Note: the PDK is modified. The flow below ran on ASAP7 with modified .lib files, in which the cells' delays, pin capacitances and power were randomly rescaled. The results are therefore not those of the original ASAP7. The other PDK files (.lef, .gds, wire RC) are unchanged.

[config.mk]
export PLATFORM = asap7
export DESIGN_NAME = cache_write_buffer
export DESIGN_NICKNAME = d
export VERILOG_FILES = /design/src/rtl/cache_write_buffer.sv
export SDC_FILE = /design/constraint.sdc
export NUM_CORES = 1
export LEC_CHECK = 0
export BC_NLDM_LIB_FILES = /design/modified/asap7sc7p5t_AO_RVT_FF_nldm_211120.lib /design/modified/asap7sc7p5t_INVBUF_RVT_FF_nldm_220122.lib /design/modified/asap7sc7p5t_OA_RVT_FF_nldm_211120.lib /design/modified/asap7sc7p5t_SIMPLE_RVT_FF_nldm_211120.lib /design/modified/asap7sc7p5t_SEQ_RVT_FF_nldm_220123.lib
export BUFFER_PORTS_ARGS = -buffer_cell BUFx4_ASAP7_75t_R
export CAP_MARGIN = 25
export CORE_UTILIZATION = 45
export CORNER = BC
export DETAILED_ROUTE_END_ITERATION = 16
export PLACE_DENSITY_LB_ADDON = 0.05
export SYNTH_ARGS = -nofsm -noshare
export SYNTH_HDL_FRONTEND = slang
export SYNTH_SLANG_ARGS = --single-unit
[constraint.sdc]
# times in ps, capacitances in fF
create_clock -name clk -period 257 [get_ports clk]
set_input_delay 25.7 -clock clk [delete_from_list [all_inputs] [get_ports clk]]
set_output_delay 25.7 -clock clk [all_outputs]
set_load 1 [all_outputs]
[src/rtl/cache_write_buffer.sv]
// Single-entry write-back buffer between the L1 cache and physical memory.
// Absorbs dirty evictions, forwards read hits, and drains when the memory port is idle.
module cache_write_buffer (
    input  logic         clk,
    input  logic         rst_n,
    input  logic         cache_pmem_read,
    input  logic         cache_pmem_write,
    input  logic [15:0]  cache_pmem_address,
    input  logic [127:0] cache_pmem_wdata,
    output logic [127:0] cache_pmem_rdata,
    output logic         cache_pmem_resp,
    output logic         pmem_read,
    output logic         pmem_write,
    output logic [15:0]  pmem_address,
    output logic [127:0] pmem_wdata,
    input  logic [127:0] pmem_rdata,
    input  logic         pmem_resp,
    output logic         buffer_full
);

    typedef enum logic [1:0] {
        IDLE     = 2'd0,
        MEM_READ = 2'd1,
        DRAIN    = 2'd2,
        RESP     = 2'd3
    } state_t;

    state_t        state_q, state_d;
    logic          buf_valid_q, buf_valid_d;
    logic [11:0]   buf_tag_q, buf_tag_d;
    logic [127:0]  buf_data_q, buf_data_d;
    logic [127:0]  rdata_q, rdata_d;
    logic          hit;

    assign hit = buf_valid_q && (cache_pmem_address[15:4] == buf_tag_q);

    always_ff @(posedge clk or negedge rst_n) begin
        if (!rst_n) begin
            state_q     <= IDLE;
            buf_valid_q <= 1'b0;
            buf_tag_q   <= '0;
            buf_data_q  <= '0;
            rdata_q     <= '0;
        end else begin
            state_q     <= state_d;
            buf_valid_q <= buf_valid_d;
            buf_tag_q   <= buf_tag_d;
            buf_data_q  <= buf_data_d;
            rdata_q     <= rdata_d;
        end
    end

    always_comb begin
        state_d     = state_q;
        buf_valid_d = buf_valid_q;
        buf_tag_d   = buf_tag_q;
        buf_data_d  = buf_data_q;
        rdata_d     = rdata_q;
        case (state_q)
            IDLE: begin
                // Reads take priority over writes; a missing read also preempts draining.
                if (cache_pmem_read && hit) begin
                    rdata_d = buf_data_q;
                    state_d = RESP;
                end else if (cache_pmem_read) begin
                    state_d = MEM_READ;
                end else if (cache_pmem_write && (!buf_valid_q || hit)) begin
                    buf_tag_d   = cache_pmem_address[15:4];
                    buf_data_d  = cache_pmem_wdata;
                    buf_valid_d = 1'b1;
                    state_d     = RESP;
                end else if (buf_valid_q) begin
                    // Conflicting write or no request: empty the entry first.
                    state_d = DRAIN;
                end
            end
            MEM_READ: begin
                if (pmem_resp) begin
                    rdata_d = pmem_rdata;
                    state_d = RESP;
                end
            end
            DRAIN: begin
                if (pmem_resp) begin
                    buf_valid_d = 1'b0;
                    state_d     = IDLE;
                end
            end
            RESP: begin
                state_d = IDLE;
            end
            default: begin
                state_d = IDLE;
            end
        endcase
    end

    always_comb begin
        cache_pmem_rdata = '0;
        cache_pmem_resp  = 1'b0;
        pmem_read        = 1'b0;
        pmem_write       = 1'b0;
        pmem_address     = '0;
        pmem_wdata       = '0;
        buffer_full      = buf_valid_q;
        case (state_q)
            MEM_READ: begin
                pmem_read    = 1'b1;
                pmem_address = cache_pmem_address;
            end
            DRAIN: begin
                pmem_write   = 1'b1;
                pmem_address = {buf_tag_q, 4'b0000};
                pmem_wdata   = buf_data_q;
            end
            RESP: begin
                cache_pmem_resp  = 1'b1;
                cache_pmem_rdata = rdata_q;
            end
            default: begin
            end
        endcase
    end

endmodule

[asap7_excerpts/config.mk]
# Some lines of asap7/config.mk
# The design's config.mk overrides what is set with ?=.
export DONT_USE_CELLS          = *x1p*_ASAP7* *xp*_ASAP7*
export DONT_USE_CELLS          += SDF* ICG*
export MIN_ROUTING_LAYER       ?= M2
export MIN_CLK_ROUTING_LAYER   ?= M4
export MAX_ROUTING_LAYER       ?= M7
[asap7_excerpts/tech.lef]
# Some lines of asap7/lef/asap7_tech_1x_201209.lef
LAYER M2
  TYPE ROUTING ;
  DIRECTION HORIZONTAL ;
  WIDTH 0.018 ;
  PITCH 0.045 0.036 ;
END M2
LAYER M3
  TYPE ROUTING ;
  DIRECTION VERTICAL ;
  PITCH 0.036 ;
  WIDTH 0.018 ;
END M3
LAYER M4
  TYPE ROUTING ;
  DIRECTION HORIZONTAL ;
  PITCH 0.048 ;
  WIDTH 0.024 ;
END M4
LAYER M5
  TYPE ROUTING ;
  DIRECTION VERTICAL ;
  PITCH 0.048 ;
  WIDTH 0.024 ;
END M5
LAYER M6
  TYPE ROUTING ;
  DIRECTION HORIZONTAL ;
  PITCH 0.064 ;
  WIDTH 0.032 ;
END M6
LAYER M7
  TYPE ROUTING ;
  DIRECTION VERTICAL ;
  PITCH 0.064 ;
  WIDTH 0.032 ;
  TYPE ROUTING ;
  DIRECTION VERTICAL ;
END M7
# Some lines of asap7/lef/asap7sc7p5t_28_R_1x_220121a.lef
SITE asap7sc7p5t
  CLASS CORE ;
  SIZE 0.054 BY 0.270 ;
END asap7sc7p5t
[asap7_excerpts/setRC.tcl]
# Some lines of asap7/setRC.tcl
# Resistance in kohm and capacitance in fF, per um of wire. Final timing uses extracted values instead.
set_layer_rc -layer M2 -resistance 4.62311E-02 -capacitance 1.84542E-01
set_layer_rc -layer M3 -resistance 3.63251E-02 -capacitance 1.53955E-01
set_layer_rc -layer M4 -resistance 2.03083E-02 -capacitance 1.89434E-01
set_layer_rc -layer M5 -resistance 1.93005E-02 -capacitance 1.71593E-01
set_layer_rc -layer M6 -resistance 1.18619E-02 -capacitance 1.76146E-01
set_layer_rc -layer M7 -resistance 1.25311E-02 -capacitance 1.47030E-01
set_wire_rc -signal -resistance 3.23151E-02 -capacitance 1.73323E-01
set_wire_rc -clock -resistance 5.13971E-02 -capacitance 1.44549E-01
[asap7_excerpts/modified/cells.lib]
/* modified .lib: these are not the original PDK's values */
/* Excerpt of the modified library that the flow read. Cells: for some kinds of gate, the type with
   the most instances after synthesis of run 1. It also covers part of the worst setup path after
   synthesis of run 1. Delay tables are given for some arcs of that path, cut to the rows and
   columns near its slews and loads. Of an arc's conditions, only those that set its delay on the
   path are kept. The other tables are samples, cut to their first index points. All files have the
   units and conditions of the first. Other cells, attributes and tables are omitted. */
/* /design/modified/asap7sc7p5t_AO_RVT_FF_nldm_211120.lib (modified) */
library (asap7sc7p5t_AO_RVT_FF_nldm_211120) {
  delay_model : table_lookup;
  capacitive_load_unit (1,ff);
  leakage_power_unit : "1pW";
  time_unit : "1ps";
  voltage_unit : "1V";
  input_threshold_pct_fall : 50;
  input_threshold_pct_rise : 50;
  nom_voltage : 0.77;
  output_threshold_pct_fall : 50;
  output_threshold_pct_rise : 50;
  slew_lower_threshold_pct_fall : 10;
  slew_lower_threshold_pct_rise : 10;
  slew_upper_threshold_pct_fall : 90;
  slew_upper_threshold_pct_rise : 90;
  lu_table_template (delay_template_7x7_x1) {
    variable_1 : input_net_transition;
    variable_2 : total_output_net_capacitance;
  }
  power_lut_template (power_template_7x7_x1) {
    variable_1 : input_transition_time;
    variable_2 : total_output_net_capacitance;
  }
  cell (AO21x1_ASAP7_75t_R) {
    area : 0.08748;
    leakage_power () {
      value : 141.886;
    }
    pin (Y) {
      direction : output;
      function : "(A1 * A2) + (B)";
      max_capacitance : 46.08;
      internal_power () {
        related_pin : "B";
        when : "(!A1 * !A2)";
        rise_power (power_template_7x7_x1) {
          index_1 ("5, 10, 20");
          index_2 ("0.72, 1.44");
          values ( \
            "0.124563, 0.130423", \
            "0.118582, 0.123404", \
            "0.11508, 0.119451" \
          );
        }
      }
    }
    pin (A1) {
      direction : input;
      capacitance : 0.520807;
      rise_capacitance : 0.520807;
      fall_capacitance : 0.513741;
    }
    pin (A2) {
      direction : input;
      capacitance : 0.532705;
      rise_capacitance : 0.532705;
      fall_capacitance : 0.532561;
    }
    pin (B) {
      direction : input;
      capacitance : 0.532949;
      rise_capacitance : 0.526527;
      fall_capacitance : 0.532949;
    }
  }
  cell (AOI22x1_ASAP7_75t_R) {
    area : 0.1458;
    pin (Y) {
      direction : output;
      function : "(!A1 * !B1) + (!A1 * !B2) + (!A2 * !B1) + (!A2 * !B2)";
      max_capacitance : 46.08;
      timing () {
        related_pin : "A1";
        timing_sense : negative_unate;
        timing_type : combinational;
        when : "(A2 * !B1 * B2)";
        cell_rise (delay_template_7x7_x1) {
          index_1 ("10, 20, 40");
          index_2 ("0.72, 1.44");
          values ( \
            "11.8258, 13.9593", \
            "14.9613, 17.4497", \
            "19.5003, 22.6207" \
          );
        }
      }
    }
    pin (A1) {
      direction : input;
      capacitance : 1.00708;
      rise_capacitance : 1.00708;
      fall_capacitance : 0.992813;
    }
    pin (A2) {
      direction : input;
      capacitance : 1.12137;
      rise_capacitance : 1.12137;
      fall_capacitance : 1.12101;
    }
    pin (B1) {
      direction : input;
      capacitance : 0.92668;
      rise_capacitance : 0.926066;
      fall_capacitance : 0.92668;
    }
    pin (B2) {
      direction : input;
      capacitance : 1.04879;
      rise_capacitance : 1.03652;
      fall_capacitance : 1.04879;
    }
  }
}
/* /design/modified/asap7sc7p5t_INVBUF_RVT_FF_nldm_220122.lib (modified) */
library (asap7sc7p5t_INVBUF_RVT_FF_nldm_211120) {
  lu_table_template (delay_template_7x7_x1) {
    variable_1 : input_net_transition;
    variable_2 : total_output_net_capacitance;
  }
  cell (BUFx2_ASAP7_75t_R) {
    area : 0.0729;
    leakage_power () {
      value : 165.259;
    }
    pin (Y) {
      direction : output;
      function : "A";
      max_capacitance : 92.16;
    }
    pin (A) {
      direction : input;
      capacitance : 0.646287;
      rise_capacitance : 0.646287;
      fall_capacitance : 0.645911;
    }
  }
  cell (BUFx3_ASAP7_75t_R) {
    area : 0.08748;
    pin (Y) {
      direction : output;
      function : "A";
      max_capacitance : 92.16;
      timing () {
        related_pin : "A";
        timing_sense : positive_unate;
        timing_type : combinational;
        cell_fall (delay_template_7x7_x1) {
          index_1 ("10, 20, 40");
          index_2 ("5.76, 11.52, 23.04");
          values ( \
            "22.2758, 28.1793, 39.3599", \
            "26.0711, 31.9903, 43.1619", \
            "32.0152, 38.0509, 49.2755" \
          );
        }
      }
    }
    pin (A) {
      direction : input;
      capacitance : 0.776735;
      rise_capacitance : 0.77657;
      fall_capacitance : 0.776735;
    }
  }
  cell (INVx1_ASAP7_75t_R) {
    area : 0.04374;
    leakage_power () {
      value : 33.9208;
    }
    pin (Y) {
      direction : output;
      function : "!A";
      max_capacitance : 46.08;
      timing () {
        related_pin : "A";
        timing_sense : negative_unate;
        timing_type : combinational;
        cell_rise (delay_template_7x7_x1) {
          index_1 ("5, 10, 20");
          index_2 ("0.72, 1.44, 2.88");
          values ( \
            "5.40546, 7.46082, 11.4855", \
            "6.94372, 9.21103, 13.2176", \
            "9.12066, 12.1323, 16.878" \
          );
        }
      }
    }
    pin (A) {
      direction : input;
      capacitance : 0.758925;
      rise_capacitance : 0.758883;
      fall_capacitance : 0.758925;
    }
  }
}
/* /design/modified/asap7sc7p5t_OA_RVT_FF_nldm_211120.lib (modified) */
library (asap7sc7p5t_OA_RVT_FF_nldm_211120) {
  lu_table_template (delay_template_7x7_x1) {
    variable_1 : input_net_transition;
    variable_2 : total_output_net_capacitance;
  }
  cell (OA211x2_ASAP7_75t_R) {
    area : 0.11664;
    leakage_power () {
      value : 130.745;
    }
    pin (Y) {
      direction : output;
      function : "(A1 * B * C) + (A2 * B * C)";
      max_capacitance : 92.16;
      timing () {
        related_pin : "A1";
        timing_sense : positive_unate;
        timing_type : combinational;
        cell_rise (delay_template_7x7_x1) {
          index_1 ("5, 10, 20");
          index_2 ("1.44, 2.88, 5.76");
          values ( \
            "30.3936, 34.9223, 42.4019", \
            "32.6226, 37.001, 44.5166", \
            "36.914, 41.3987, 48.886" \
          );
        }
      }
    }
    pin (A1) {
      direction : input;
      capacitance : 0.551989;
      rise_capacitance : 0.547372;
      fall_capacitance : 0.551989;
    }
    pin (A2) {
      direction : input;
      capacitance : 0.581827;
      rise_capacitance : 0.581468;
      fall_capacitance : 0.581827;
    }
    pin (B) {
      direction : input;
      capacitance : 0.445757;
      rise_capacitance : 0.445757;
      fall_capacitance : 0.438897;
    }
    pin (C) {
      direction : input;
      capacitance : 0.456206;
      rise_capacitance : 0.456206;
      fall_capacitance : 0.447925;
    }
  }
}
/* /design/modified/asap7sc7p5t_SIMPLE_RVT_FF_nldm_211120.lib (modified) */
library (asap7sc7p5t_SIMPLE_RVT_FF_nldm_250407) {
  lu_table_template (delay_template_7x7) {
    variable_1 : input_net_transition;
    variable_2 : total_output_net_capacitance;
  }
  power_lut_template (power_template_7x7) {
    variable_1 : input_transition_time;
    variable_2 : total_output_net_capacitance;
  }
  cell (AND3x1_ASAP7_75t_R) {
    area : 0.08748;
    cell_leakage_power : 115.423;
    leakage_power () {
      value : 115.423;
    }
    pin (Y) {
      direction : output;
      function : "(A * B * C)";
      max_capacitance : 46.08;
      internal_power () {
        related_pin : "C";
        rise_power (power_template_7x7) {
          index_1 ("5, 10, 20");
          index_2 ("0.72, 1.44, 2.88");
          values ( \
            "0.351261, 0.3608, 0.372311", \
            "0.340904, 0.35034, 0.361887", \
            "0.331294, 0.337467, 0.347753" \
          );
        }
      }
    }
    pin (A) {
      direction : input;
      capacitance : 0.777453;
      rise_capacitance : 0.776382;
      fall_capacitance : 0.777453;
    }
    pin (B) {
      direction : input;
      capacitance : 0.728812;
      rise_capacitance : 0.728812;
      fall_capacitance : 0.715518;
    }
    pin (C) {
      direction : input;
      capacitance : 0.768046;
      rise_capacitance : 0.768046;
      fall_capacitance : 0.753839;
    }
  }
  cell (AND5x1_ASAP7_75t_R) {
    area : 0.11664;
    pin (Y) {
      direction : output;
      function : "(A * B * C * D * E)";
      max_capacitance : 368.64;
      timing () {
        related_pin : "E";
        timing_sense : positive_unate;
        timing_type : combinational;
        cell_rise (delay_template_7x7) {
          index_1 ("5, 10");
          index_2 ("5.76, 11.52, 23.04");
          values ( \
            "39.7972, 54.4372, 82.4724", \
            "40.3854, 55.0241, 83.0659" \
          );
        }
      }
    }
    pin (A) {
      direction : input;
      capacitance : 0.673279;
      rise_capacitance : 0.671058;
      fall_capacitance : 0.673279;
    }
    pin (B) {
      direction : input;
      capacitance : 0.620036;
      rise_capacitance : 0.620036;
      fall_capacitance : 0.607981;
    }
    pin (C) {
      direction : input;
      capacitance : 0.618355;
      rise_capacitance : 0.618355;
      fall_capacitance : 0.605224;
    }
    pin (D) {
      direction : input;
      capacitance : 0.617972;
      rise_capacitance : 0.617972;
      fall_capacitance : 0.604121;
    }
    pin (E) {
      direction : input;
      capacitance : 0.666882;
      rise_capacitance : 0.666882;
      fall_capacitance : 0.651997;
    }
  }
  cell (NAND2x2_ASAP7_75t_R) {
    area : 0.1458;
    cell_leakage_power : 176.717;
    leakage_power () {
      value : 176.717;
    }
    pin (Y) {
      direction : output;
      function : "(!A) + (!B)";
      max_capacitance : 92.16;
    }
    pin (A) {
      direction : input;
      capacitance : 2.09909;
      rise_capacitance : 2.09909;
      fall_capacitance : 2.03619;
    }
    pin (B) {
      direction : input;
      capacitance : 2.22176;
      rise_capacitance : 2.21795;
      fall_capacitance : 2.22176;
    }
  }
  cell (NAND3x1_ASAP7_75t_R) {
    area : 0.16038;
    pin (Y) {
      direction : output;
      function : "(!A) + (!B) + (!C)";
      max_capacitance : 46.08;
      timing () {
        related_pin : "A";
        timing_sense : negative_unate;
        timing_type : combinational;
        cell_fall (delay_template_7x7) {
          index_1 ("10, 20, 40");
          index_2 ("1.44, 2.88");
          values ( \
            "10.5744, 14.3231", \
            "12.9027, 17.6639", \
            "15.6316, 21.926" \
          );
        }
      }
    }
    pin (A) {
      direction : input;
      capacitance : 1.42068;
      rise_capacitance : 1.41627;
      fall_capacitance : 1.42068;
    }
    pin (B) {
      direction : input;
      capacitance : 1.38196;
      rise_capacitance : 1.38196;
      fall_capacitance : 1.33708;
    }
    pin (C) {
      direction : input;
      capacitance : 1.33341;
      rise_capacitance : 1.33341;
      fall_capacitance : 1.28371;
    }
  }
  cell (NOR2x1_ASAP7_75t_R) {
    area : 0.08748;
    cell_leakage_power : 71.5617;
    leakage_power () {
      value : 71.5617;
    }
    pin (Y) {
      direction : output;
      function : "(!A * !B)";
      max_capacitance : 46.08;
      timing () {
        related_pin : "A";
        timing_sense : negative_unate;
        timing_type : combinational;
        cell_rise (delay_template_7x7) {
          index_1 ("5, 10, 20");
          index_2 ("0.72, 1.44");
          values ( \
            "5.90341, 7.54702", \
            "6.96379, 8.65986", \
            "8.3299, 10.3521" \
          );
        }
      }
    }
    pin (A) {
      direction : input;
      capacitance : 1.02407;
      rise_capacitance : 0.989585;
      fall_capacitance : 1.02407;
    }
    pin (B) {
      direction : input;
      capacitance : 1.03794;
      rise_capacitance : 1.03794;
      fall_capacitance : 1.0361;
    }
  }
  cell (OR3x1_ASAP7_75t_R) {
    area : 0.08748;
    cell_leakage_power : 81.5435;
    leakage_power () {
      value : 81.5435;
    }
    pin (Y) {
      direction : output;
      function : "(A) + (B) + (C)";
      max_capacitance : 46.08;
      timing () {
        related_pin : "A";
        timing_sense : positive_unate;
        timing_type : combinational;
        cell_rise (delay_template_7x7) {
          index_1 ("5, 10, 20");
          index_2 ("0.72, 1.44");
          values ( \
            "8.78727, 10.6182", \
            "10.0251, 11.8584", \
            "11.716, 13.5756" \
          );
        }
      }
    }
    pin (A) {
      direction : input;
      capacitance : 0.679843;
      rise_capacitance : 0.679843;
      fall_capacitance : 0.678566;
    }
    pin (B) {
      direction : input;
      capacitance : 0.637714;
      rise_capacitance : 0.625518;
      fall_capacitance : 0.637714;
    }
    pin (C) {
      direction : input;
      capacitance : 0.672119;
      rise_capacitance : 0.65849;
      fall_capacitance : 0.672119;
    }
  }
  cell (TIEHIx1_ASAP7_75t_R) {
    area : 0.04374;
    cell_leakage_power : 0.804307;
    leakage_power () {
      value : 0.804307;
    }
    pin (H) {
      direction : output;
      function : "1";
    }
  }
  cell (XOR2x2_ASAP7_75t_R) {
    area : 0.16038;
    cell_leakage_power : 301.245;
    leakage_power () {
      value : 301.245;
    }
    pin (Y) {
      direction : output;
      function : "(A * !B) + (!A * B)";
      max_capacitance : 92.16;
      timing () {
        related_pin : "A";
        timing_sense : non_unate;
        timing_type : combinational;
        cell_rise (delay_template_7x7) {
          index_1 ("20, 40");
          index_2 ("1.44, 2.88");
          values ( \
            "35.5456, 38.9424", \
            "40.4913, 43.8613" \
          );
        }
      }
    }
    pin (A) {
      direction : input;
      capacitance : 1.10537;
      rise_capacitance : 1.01978;
      fall_capacitance : 1.10537;
    }
    pin (B) {
      direction : input;
      capacitance : 1.20073;
      rise_capacitance : 1.20073;
      fall_capacitance : 1.19347;
    }
  }
}
/* /design/modified/asap7sc7p5t_SEQ_RVT_FF_nldm_220123.lib (modified) */
library (asap7sc7p5t_SEQ_RVT_FF_nldm_220123) {
  lu_table_template (delay_template_7x7) {
    variable_1 : input_net_transition;
    variable_2 : total_output_net_capacitance;
  }
  power_lut_template (passive_power_template_7x1) {
    variable_1 : input_transition_time;
  }
  cell (DFFASRHQNx1_ASAP7_75t_R) {
    area : 0.37908;
    leakage_power () {
      value : 171.604;
    }
    pin (QN) {
      direction : output;
      function : "IQN";
      max_capacitance : 46.08;
      timing () {
        related_pin : "CLK";
        timing_sense : non_unate;
        timing_type : rising_edge;
        cell_fall (delay_template_7x7) {
          index_1 ("5, 10");
          index_2 ("1.44, 2.88, 5.76");
          values ( \
            "49.3377, 57.0431, 68.7957", \
            "51.213, 58.9193, 70.6684" \
          );
        }
      }
    }
    pin (CLK) {
      direction : input;
      capacitance : 0.513215;
      rise_capacitance : 0.513215;
      fall_capacitance : 0.513017;
      internal_power () {
        when : "(!D * !RESETN * !SETN * !QN)";
        rise_power (passive_power_template_7x1) {
          index_1 ("5, 10");
          values ( \
            "0.491715, 0.4846" \
          );
        }
      }
    }
    pin (D) {
      direction : input;
      capacitance : 0.635898;
      rise_capacitance : 0.635898;
      fall_capacitance : 0.632921;
    }
    pin (RESETN) {
      direction : input;
      capacitance : 0.818967;
      rise_capacitance : 0.818967;
      fall_capacitance : 0.816309;
    }
    pin (SETN) {
      direction : input;
      capacitance : 1.18775;
      rise_capacitance : 1.18535;
      fall_capacitance : 1.18775;
    }
    ff (IQN,IQNN) {
      clear : "!SETN";
      clocked_on : "CLK";
      next_state : "!D";
      preset : "!RESETN";
    }
  }
}
The following results are with the modified .lib, not the original.
Word-level counts from Yosys, hierarchy flattened
Cells that the tools add are included.
Word-level totals
  logic and storage cells: 51
  bits in registers: 271
  output and inout bits: 276
  input bits: 277
Operators by class
  reduce and logical (&&, ||, !) cells: 12
  muxes and demuxes: 21
  equal/unequal tests: 11
  bitwise logic cells: 2
Operator list (count)
  $mux W128: 4
  $pmux W128 S2: 1
  $pmux W16 S2: 1
  $eq A12 B12 Y1: 1
  $mux W2: 6
  $ne A2 B2 Y1 const B: 6
  $pmux W2 S4: 1
  $mux W1: 7
  $reduce_and A3 Y1: 2
  $ne A5 B5 Y1 const B: 1
  $reduce_and A5 Y1: 1
  $eq A2 B2 Y1 const B: 2
  $reduce_and A4 Y1: 1
  $reduce_bool A2 Y1: 2
  $logic_and A1 B1 Y1: 3
  $eq A2 B1 Y1 const B: 1
  $logic_not A2 Y1: 1
  $not A1 Y1: 2
  $pmux W1 S2: 1
  $logic_not A1 Y1: 1
  $logic_or A1 B1 Y1: 1

Longest topological paths before layout
Gate-level depths: netlist of run 1.
  depth after elaboration: 8
  gate-level depth with buffers: 8
  mapped depth without buffers: 5

Worst setup path before layout of run 1
OpenSTA, ideal clock, no wires.
  path type: reg2reg
  start: register buf_tag_q[11]
  end: register rdata_q[107]
  data arrival time: 224.4 ps
  clock period less this slack: 243.5 ps
  library setup time: 19.1 ps
  stages on the path, launching flop included: 8
  setup slack: 13.5 ps
  required time: 237.9 ps
  buffers on the path: 2
  cell sequence: DFFASRHQNx1 -> XOR2x2 -> AND4x1 -> AND5x1 -> NAND3x1 -> BUFx3 -> BUFx3 -> AOI22x1
On the way
  cells in the longest elaborated chain, start to end: 5
Ends and longest elaborated chain
  start, declared: RTL line 30  | logic [11:0] buf_tag_q, buf_tag_d;
  start signal, assigned: RTL line 47  | buf_tag_q <= buf_tag_d;
  $eq A12 B12 Y1: RTL line 35  | assign hit = buf_valid_q && (cache_pmem_address[15:4] == buf_tag_q);
  $logic_and A1 B1 Y1: RTL line 35
  $logic_and A1 B1 Y1: RTL line 62  | if (cache_pmem_read && hit) begin
  $ne A2 B2 Y1 (no source line)
  $reduce_and A3 Y1 (no source line)
  end signal, assigned: RTL line 49  | rdata_q <= rdata_d;
  end, declared: RTL line 32  | logic [127:0] rdata_q, rdata_d;
Every way passes these cells.
A chain may end at the register's enable or synchronous reset.

Worst setup path in the final report of run 1
  start: register state_q[1]
  end: output pmem_address[4]
On the way
  cells in the longest elaborated chain, start to end: 2
  elaborated cells on any way between the ends: 3
  classes of those cells: eq/ne (2); mux (1)
Ends and longest elaborated chain
  start, declared: RTL line 28  | state_t state_q, state_d;
  start signal, assigned: RTL line 45  | state_q <= state_d;
  $eq A2 B2 Y1 or $eq A2 B1 Y1 (tied branches): RTL line 106  | case (state_q)
  $pmux W16 S2 *: RTL line 106
  end, declared: RTL line 14  | output logic [15:0] pmem_address,
Every way passes the cells marked *; elsewhere a longest branch is shown, timed or not.

Cells and area after synthesis of run 1, for the excerpt's cell types
Cells by type
  AND3x1: count 274, area 23.970 um^2
  DFFASRHQNx1: count 271, area 102.731 um^2
  AO21x1: count 269, area 23.532 um^2
  NOR2x1: count 257, area 22.482 um^2
  INVx1: count 146, area 6.386 um^2
  AOI22x1: count 128, area 18.662 um^2
  BUFx2: count 110, area 8.019 um^2
  BUFx3: count 37, area 3.237 um^2
  XOR2x2: count 12, area 1.925 um^2
  NAND2x2: count 2, area 0.292 um^2
  OR3x1: count 2, area 0.175 um^2
  NAND3x1: count 1, area 0.160 um^2
  AND5x1: count 1, area 0.117 um^2
  OA211x2: count 1, area 0.117 um^2
  TIEHIx1: count 1, area 0.044 um^2
  other types (13): count 172, area 16.490 um^2
  all cells: count 1684, area 228.337 um^2

Slew, load and delay along the worst setup path after synthesis of run 1
OpenSTA, ideal clock, no wires.
Launch
  path type: reg2reg
  launch clock arrival: 0.0 ps
Arcs
  DFFASRHQNx1: timing arc CLK to QN, edge in and out rise to fall, slew at the input 0.0 ps, fanout 2, output load 1.86 fF, arc delay 49.7 ps
  XOR2x2: timing arc A to Y, edge in and out fall to rise, slew at the input 26.0 ps, fanout 2, output load 1.48 fF, arc delay 37.1 ps
  AND4x1: timing arc D to Y, edge in and out rise to rise, slew at the input 11.9 ps, fanout 1, output load 0.67 fF, arc delay 20.4 ps
  AND5x1: timing arc E to Y, edge in and out rise to rise, slew at the input 9.3 ps, fanout 1, output load 1.42 fF, arc delay 29.3 ps
  NAND3x1: timing arc A to Y, edge in and out rise to fall, slew at the input 15.0 ps, fanout 2, output load 1.55 fF, arc delay 12.1 ps
  BUFx3: timing arc A to Y, edge in and out fall to fall, slew at the input 17.4 ps, fanout 10, output load 9.50 fF, arc delay 28.9 ps
  BUFx3: timing arc A to Y, edge in and out fall to fall, slew at the input 23.2 ps, fanout 10, output load 9.93 fF, arc delay 31.3 ps
  AOI22x1: timing arc A1 to Y, edge in and out fall to rise, slew at the input 24.2 ps, fanout 1, output load 0.64 fF, arc delay 15.6 ps
At the end point
  data arrival time: 224.4 ps
  required time: 237.9 ps
  setup slack: 13.5 ps

The following results are with the modified .lib, not the original.
==> results of run 1 <==
registers in the layout (all words and copies together), names as in the netlist:
register / count
rdata_q: 128
buf_data_q: 128
buffer_full: 1
state_q: 2
buf_tag_q: 12
logic make-up after synthesis:
| family | Yosys count |
|---|---|
| flip-flops | 271 |
| AND/OR/NAND/NOR | 677 |
| XOR/XNOR | 12 |
| other | 1 |
| buffers and inverters | 309 |
| AO/OA/AOI/OAI | 414 |
per-layer routing:
layer / track usage / vias up / part of all wire / wire length (um)
M3: 0.322 / 2334 / 0.48 / 4200
M2: 0.360 / 12600 / 0.32 / 2750
M6: 0.00277 / 0 / 0.0016 / 14
M7: 0 / - / 0 / 0
M5: 0.0462 / 8 / 0.047 / 407
M4: 0.0603 / 373 / 0.15 / 1300
M1: - / 8357 / - / -
power breakdown:
group,leakage (nW),switching [W],internal [W]
sequential,28.7,0.000598,0.00402
clock,10.6,0.000571,0.000634
combinational,381,0.00367,0.00447
layout by cell type, fill, tap and decap left out, types with 138 or more instances in the layout:
cell type / count
AND3x1: 269
AO21x1: 269
BUFx2: 624
BUFx4: 347
BUFx4f: 138
BUFx6f: 138
DFFASRHQNx1: 271
INVx1: 143
NOR2x1: 183
TIEHIx1: 271
worst min-delay path: cells and delay by family:
kind            cells  cell delay [ps]
compound gates      1               14
buf+inv             3               52
simple gates        1               11
cell type report:
class | instances | area (um2)
Tap cell | 166 | 4.84
Multi-Input combinational cell | 1108 | 112
Fill cell | 2180 | 114
Sequential cell | 271 | 103
Clock buffer | 23 | 5.74
Inverter | 147 | 6.56
Tie cell | 271 | 11.9
Timing Repair Buffer | 1382 | 145
what timing repair did:
action                                 CTS  global route
setup endpoints to repair              535           543
hold buffers                           546            75
endpoints found under the hold margin  342            75
cloned                                  60            10
pin swaps                              100            25
setup buffers                           41            23
metrics by stage:
step / power (W) / util
global route: 0.0143 / 0.773
finish: 0.0140 / 0.773
CTS: 0.0135 / 0.749
floorplan: 0.00880 / -
detailed placement: 0.0107 / 0.597
global placement: 0.0107 / 0.597
path summary, 6_finish.rpt:
path | start | to | slack [ps]
worst max-delay path | state_q[1]$_DFFE_PN0P_ | pmem_address[4] | -55
worst min-delay path | cache_pmem_wdata[6] | buf_data_q[6]$_DFFE_PN0P_ | -0.3
worst max register to register | buf_tag_q[7]$_DFFE_PN0P_ | buf_data_q[44]$_DFFE_PN0P_ | -29
worst min register to register | buf_data_q[110]$_DFFE_PN0P_ | rdata_q[110]$_DFFE_PN0P_ | 53
max in group asynchronous | rst_n | rdata_q[20]$_DFFE_PN0P_ | 195
min in group asynchronous | rst_n | rdata_q[112]$_DFFE_PN0P_ | 1
==> run metrics, run 1 <==
status=finished with violations; failing checks=hold timing, setup timing; Pleak=approximately 420 nW; Core Region=about 500 um2; Final Non-Filler Cells=about 3,400; Routed Antenna Nets=0; Rows=83; # IOs=553; top cell type by total area after synthesis=DFFASRHQNx1; hold crit path type=input port to flip-flop; die height=24.5 um; Crit Path Class=flip-flop to output pin; post-synthesis xor/xnor area fraction=0.00843; H-tree levels=1; drt pass-1 iters=7; crit path DAT=between 200 and 300 ps; Netlist cell types=28; worst-case clock buffer depth=3; CP bufs+invs=5; vias per inst=about 7.0; Max-slew headroom=0.482; Clock Latency Late Sink=85 ps; final instance area=around 390 um2; Fin. Hold Viols=1; routed len/inst=about 2.6 um; clock root cell=BUFx8; final slew viol count=0; WP depth=7; GRT overflow=0; most used flip-flop cell after synthesis=DFFASRHQNx1; Residual DRC=0; crit path max-delay cell type=DFFASRHQNx1; post-synth top area share=0.450; Hold Path Depth=5; Layout area overhead=70.4%; critical-path maximum fanout=7; WHS=-0.295 ps; Die W=24.5 um; Initial Utilization=0.454; Synth area leaders=DFFASRHQNx1 (45%), AND3x1 (10%), AO21x1 (10%); pin count of the biggest net entering global routing=63; post-detail-place hpwl=~5400 um; VDD IR max=between 0.01 and 0.015 V; CTS clock-pin slew for the worst setup and hold paths=25 ps; P per Cell Area=~36,000 nW/um2; Max Cap Violations=0; synth cell count leaders=AND3x1 (274), DFFASRHQNx1 (271), AO21x1 (269), NOR2x1 (257), INVx1 (146); Achievable Freq=about 3200 MHz; final setup vio count=roughly 540; vias in the first global route=between 20,000 and 25,000; reg2reg path depth=9; number of synthesis warnings=1; most common cell in the synthesized netlist=AND3x1; critical path's top delay family=buffers and inverters; Synth Register Bits=about 270; mean area per synthesized cell=between 0.1 and 0.15 um2; final clock skew=slightly above 8 ps; CTS Buf Count=15; Synth Instances=about 1,700; adder-cell share of the synthesized area=0; Largest stage delay, worst path=57 ps; Ant. Diodes=0; Final period util=1.21; final setup margin=-54.8 ps; all-layer global routing usage=0.161; Vias=23,700; Seq/Total Area, Yosys=0.450; largest family of logic cells by synthesized area=simple AND/OR/NAND/NOR gates; 1st-iter DRT viols=about 510; setup TNS=-14,817 ps; RSZ-0062 raised after global routing=yes; post-synthesis compound-gate area fraction=0.195; Async S/R FF share, synth=1.00; most used cell, CP=BUFx3; Synth Cell Area=~230 um2; CTS tree=done; DP Area=between 300 and 400 um2; Tmin final=between 300 and 400 ps; die area=around 600 um2; worst slew pin tran=166 ps; IO buf count=552; simple-gate share of the synthesized area=0.261; Detailed Route WL=8670 um; Setup crit end kind=output pin; Placed Instances=2,604; Req. time, crit path=roughly 230 ps; Place WS=-12.1 ps; CP Launch Type=flip-flop; worst-path cell chain=BUFx3 > BUFx3 > NAND2x2 > INVx2 > BUFx6f > AO22x1 > BUFx4; share of cells above drive strength 1=0.514; total clock sinks=271; routability congestion estimate=~0.58; Nets=3,473; first-pass GRT wire length=approximately 12,000 um
(Power assumes the default switching activity.)
==> inputs of run 2 (changes only) <==
--- a/config.mk
+++ b/config.mk
@@ -8,10 +8,13 @@
 export BC_NLDM_LIB_FILES = /design/modified/asap7sc7p5t_AO_RVT_FF_nldm_211120.lib /design/modified/asap7sc7p5t_INVBUF_RVT_FF_nldm_220122.lib /design/modified/asap7sc7p5t_OA_RVT_FF_nldm_211120.lib /design/modified/asap7sc7p5t_SIMPLE_RVT_FF_nldm_211120.lib /design/modified/asap7sc7p5t_SEQ_RVT_FF_nldm_220123.lib
 export BUFFER_PORTS_ARGS = -buffer_cell BUFx4_ASAP7_75t_R
 export CAP_MARGIN = 25
-export CORE_UTILIZATION = 45
+export CELL_PAD_IN_SITES_DETAIL_PLACEMENT = 0
+export CELL_PAD_IN_SITES_GLOBAL_PLACEMENT = 1
+export CORE_UTILIZATION = 41
 export CORNER = BC
 export DETAILED_ROUTE_END_ITERATION = 16
 export PLACE_DENSITY_LB_ADDON = 0.05
 export SYNTH_ARGS = -nofsm -noshare
 export SYNTH_HDL_FRONTEND = slang
 export SYNTH_SLANG_ARGS = --single-unit
+export TNS_END_PERCENT = 5
The following results are with the modified .lib, not the original.
==> run metrics, run 2 (same netlist as run 1, synthesis figures left out) <==
vias per inst=slightly below 7; Worst setup endpoint=pmem_wdata[117]; Die W=25.6 um; vias in the first global route=about 20,000; post-detail-place hpwl=approximately 5600 um; drt pass-1 iters=5; Nets=~3,400; final clock skew=9.44 ps; Req. time, crit path=between 200 and 250 ps; H-tree levels=1; CTS tree=done; most common cell after layout, fill and taps aside=BUFx2; Tmin final=roughly 300 ps; fin util=0.660; Regs by FF count=buf_data_q x128, rdata_q x128, buf_tag_q x12; Reg2Reg Setup Slack=-35 ps; Core Region=around 550 um2; Fin. Hold Viols=0; R2R Path Start=state_q[1]$_DFFE_PN0P_; Layout area overhead=59.8%; Max-slew headroom=0.159; P per Cell Area=~35,000 nW/um2; worst r2r dst=buf_data_q[48]$_DFFE_PN0P_; Crit Path Class=flip-flop to output pin; routability congestion estimate=between 0.5 and 0.6; worst-case clock buffer depth=3; final slew viol count=0; hold crit path type=input port to flip-flop; Rows=87; Pleak=about 350 nW; switching part of the total=0.347; Routed Antenna Nets=0; Residual DRC=0; CTS Buf Count=15; CP Launch Type=flip-flop; clock root cell=BUFx8; total clock sinks=about 270; RSZ-0062 raised after global routing=yes; combinational power share=0.553; # fillers=a little under 3,000; Final period util=1.18; Detailed Route WL=between 8000 and 9000 um; Initial Utilization=0.413; die area=between 600 and 700 um2; final setup margin=-45.7 ps; critical-path maximum fanout=9; commonest non-fill, non-tap cells in the layout=BUFx2 (660), BUFx4 (416), AND3x1 (272), DFFASRHQNx1 (271), TIEHIx1 (271); Clock Latency Late Sink=~84 ps; pin count of the biggest net entering global routing=a little under 70; Vias=about 23,000; share of cells above drive strength 1=0.486; final setup vio count=511; first-pass GRT wire length=about 12,000 um; reg2reg path depth=7; routed len/inst=about 2.4 um; Internal=0.00829 W; all-layer global routing usage=0.141; Max Cap Violations=0; VDD IR max=around 0.010 V; failing checks=setup timing; WHS=between 2 and 3 ps; IO buf count=around 550; Clock power frac=0.089; CP Launch Point=state_q[0]$_DFFE_PN0P_; Setup crit end kind=output pin; status=finished with violations; # IOs=approximately 550; die height=around 26 um; Reg power frac=0.358; NetSw=around 0.0044 W; Achievable Freq=3300 MHz; crit path DAT=roughly 280 ps; CTS clock-pin slew for the worst setup and hold paths=21 ps; worst slew pin tran=269 ps; Ant. Diodes=0; GRT overflow=0; 1st-iter DRT viols=around 530
==> run 2: repair_timing <==
item,CTS,global route
hold buffers,535,121
setup buffers,11,3
pin swaps,69,35
hold endpoints to repair,349,117
cloned,15,3
setup endpoints to repair,506,534
==> run 2: metal layers <==
metal / vias to the layer above / track usage / wire length (um)
M7: - / 0 / 0
M6: 0 / 0 / 0
M1: 8253 / - / -
M5: 2 / 0.0322 / 344
M3: 1859 / 0.286 / 3900
M4: 368 / 0.0497 / 1060
M2: 12300 / 0.321 / 2780
==> run 2: worst min-delay path by stage <==
stage	slack, ps	cells after the start	startpoint	endpoint
5_1_grt	0.03	5	cache_pmem_wdata[44]	buf_data_q[44]$_DFFE_PN0P_
3_3_place_gp	29	1	rst_n	buf_data_q[121]$_DFFE_PN0P_
4_1_cts	-24	4	pmem_rdata[69]	rdata_q[69]$_DFFE_PN0P_
6_report	3	5	cache_pmem_wdata[20]	buf_data_q[20]$_DFFE_PN0P_
3_5_place_dp	28	1	rst_n	buf_data_q[123]$_DFFE_PN0P_
2_1_floorplan	5	0	rst_n	buf_data_q[0]$_DFFE_PN0P_
==> run 2: cell type report <==
type,instances,area (um2),area share
Tie cell,271,11.9,0.0325
Multi-Input combinational cell,1104,107,0.294
Sequential cell,271,103,0.282
Tap cell,174,5.07,0.0139
Timing Repair Buffer,1336,126,0.346
Clock buffer,23,5.26,0.0144
Inverter,147,6.52,0.0179
==> run 2: metrics by stage <==
stage | setup slack [ps] | setup TNS (ps) | std cells | area, um2 | power, W
4_1_cts | -43.1 | -10425 | 3199 | 353 | 0.0125
5_1_grt | -50.1 | -15818 | 3326 | 365 | 0.0130
3_3_place_gp | -8.29 | -354 | 2615 | 300 | 0.0106
6_report | -45.7 | -13294 | 3326 | 365 | 0.0127
2_1_floorplan | 13.5 | 0 | 1954 | 240 | 0.00880
3_5_place_dp | -8.94 | -589 | 2615 | 300 | 0.0107
==> run 2: worst max-delay path, stage by stage, from the launching register on <==
cell and delay (ps):
DFFASRHQNx1 61, BUFx3 30, BUFx12f 25, BUFx6f 25
AND3x1 20, BUFx4 23
==> run 2: power by group through the flow <==
stage	Clock (W)	Combinational (W)	Sequential, W
finish	0.00113	0.00702	0.00454
global route	0.00118	0.00726	0.00459
CTS	0.00114	0.00681	0.00454
detailed placement	0	0.00605	0.00462
global placement	0	0.00603	0.00460
floorplan	0	0.00427	0.00453
==> inputs of run 3 (changes only) <==
--- a/config.mk
+++ b/config.mk
@@ -14,6 +14,7 @@
 export CORNER = BC
 export DETAILED_ROUTE_END_ITERATION = 16
 export PLACE_DENSITY_LB_ADDON = 0.05
+export SKIP_LAST_GASP = 1
 export SYNTH_ARGS = -nofsm -noshare
 export SYNTH_HDL_FRONTEND = slang
 export SYNTH_SLANG_ARGS = --single-unit
The following results are with the modified .lib, not the original.
==> run metrics, run 3 (same netlist as run 1, synthesis figures left out) <==
Crit Path Class=flip-flop to output pin; hold crit path type=input port to flip-flop; Clock Latency Late Sink=approximately 85 ps; Layout area overhead=59.0%; Reg power frac=0.358; vias per inst=between 6 and 7; worst-path cell chain=BUFx3 > BUFx12f > BUFx6f > AND3x1 > BUFx4; clock root cell=BUFx8; total clock sinks=roughly 270; all-layer global routing usage=0.140; Rows=87; Routed Antenna Nets=0; gr busiest metal=M2; H-tree levels=1; commonest non-fill, non-tap cells in the layout=BUFx2 (660), BUFx4 (510), AND3x1 (272), DFFASRHQNx1 (271), TIEHIx1 (271); combinational power share=0.552; global-route track usage on M3=0.284; NetSw=around 0.0044 W; P per Cell Area=approximately 35,000 nW/um2; crit path DAT=approximately 280 ps; Residual DRC=0; Max-slew headroom=0.135; most common cell after layout, fill and taps aside=BUFx2; VDD IR max=around 0.010 V; Req. time, crit path=about 230 ps; Final period util=1.18; Pleak=approximately 340 nW; CP Launch Type=flip-flop; Core Region=553 um2; Max Cap Violations=0; die area=between 600 and 700 um2; Detailed Route WL=roughly 8000 um; Setup crit end kind=output pin; Fin. Hold Viols=0; # fillers=slightly below 3,000; vias in the first global route=just over 20,000; Nets=between 3,000 and 4,000; critical path's top delay family=buffers and inverters; pin count of the biggest net entering global routing=69; M2 Usage GRT=0.321; Initial Utilization=0.413; CTS tree=done; Clock power frac=0.089; crit path max-delay cell type=DFFASRHQNx1; CP bufs+invs=4; Pwr Total=0.0127 W; Multi-input gate area=about 110 um2; Regs by FF count=buf_data_q x128, rdata_q x128, buf_tag_q x12; GR Util M4=0.0496; critical-path maximum fanout=9; final clock skew=~10 ps; routability congestion estimate=a little under 0.6; final slew viol count=0; Achievable Freq=~3300 MHz; post-detail-place hpwl=5600 um; fin util=0.657; final setup margin=-45.3 ps; CTS clock-pin slew for the worst setup and hold paths=around 22 ps; GRT overflow=0; die height=about 26 um; final setup vio count=530; drt pass-1 iters=4; Vias=about 23,000; failing checks=setup timing; worst-case clock buffer depth=3; register area=approximately 100 um2; Internal=a little over 0.008 W; # IOs=about 550; Die W=between 20 and 30 um; routed len/inst=2.44 um; RSZ-0062 raised after global routing=yes; CTS Buf Count=15; Tmin final=about 300 ps; Ant. Diodes=0; Largest stage delay, worst path=~60 ps; worst slew pin tran=roughly 280 ps; status=finished with violations; share of cells above drive strength 1=0.486; 1st-iter DRT viols=roughly 550; first-pass GRT wire length=~12,000 um; switching part of the total=0.346; IO buf count=about 550
-- run 3: path summary, 6_finish.rpt --
kind,from,endpoint,slack [ps],cells after the start
setup / recovery,state_q[0]$_DFFE_PN0P_,pmem_wdata[5],-45,5
hold / removal,pmem_rdata[61],rdata_q[61]$_DFFE_PN0P_,2,6
setup reg to reg,state_q[1]$_DFFE_PN0P_,buf_data_q[48]$_DFFE_PN0P_,-39,7
hold reg to reg,buf_data_q[47]$_DFFE_PN0P_,rdata_q[47]$_DFFE_PN0P_,56,2
max in group asynchronous,rst_n,rdata_q[58]$_DFFE_PN0P_,147,5
min in group asynchronous,rst_n,buf_data_q[120]$_DFFE_PN0P_,14,5
-- run 3: through the flow --
stage	cells	setup slack [ps]	area (um2)	setup TNS, ps	hold WS (ps)
finish	3331	-45.3	363	-14891	2.25
global route	3331	-50.9	363	-17827	-0.0193
CTS	3199	-43.1	351	-12177	-24.3
detailed placement	2615	-8.94	300	-589	28.3
global placement	2615	-8.29	300	-354	28.5
floorplan	1954	13.5	240	0	5.08
-- run 3: power by group through the flow --
stage | Sequential (W) | Clock [W] | Combinational, W
after floorplan | 0.00453 | 0 | 0.00427
after CTS | 0.00454 | 0.00114 | 0.00669
after global placement | 0.00460 | 0 | 0.00603
after detailed placement | 0.00462 | 0 | 0.00605
final | 0.00454 | 0.00113 | 0.00700
after global routing | 0.00458 | 0.00118 | 0.00723
-- run 3: what timing repair did --
action / 4_1_cts / 5_1_grt
setup endpoints to repair: 506 / 541
hold endpoints to repair: 349 / 117
hold buffers: 535 / 121
setup buffers: 11 / 1
pin swaps: 15 / 7
gates cloned: 15 / 10
-- run 3: tightest hold or removal path, delay by kind of cell --
kind | cells | cell delay, ps
buffers and inverters | 3 | 51
and+or+nand+nor | 1 | 6
AOI/OAI and AO/OA | 2 | 20
-- run 3: layout make-up --
| class | instances | share of cell area |
|---|---|---|
| Timing Repair Buffer | 1341 | 0.344 |
| Inverter | 147 | 0.0179 |
| Clock buffer | 23 | 0.0145 |
| Tie cell | 271 | 0.0326 |
| Tap cell | 174 | 0.0140 |
| Sequential cell | 271 | 0.283 |
| Multi-Input combinational cell | 1104 | 0.294 |
-- run 3: per-layer routing --
| metal | wire length [um] | up-vias |
|---|---|---|
| M1 | - | 8264 |
| M2 | 2770 | 12200 |
| M3 | 3940 | 1835 |
| M4 | 1110 | 360 |
| M5 | 328 | 2 |
| M6 | 1 | 0 |
| M7 | 0 | - |
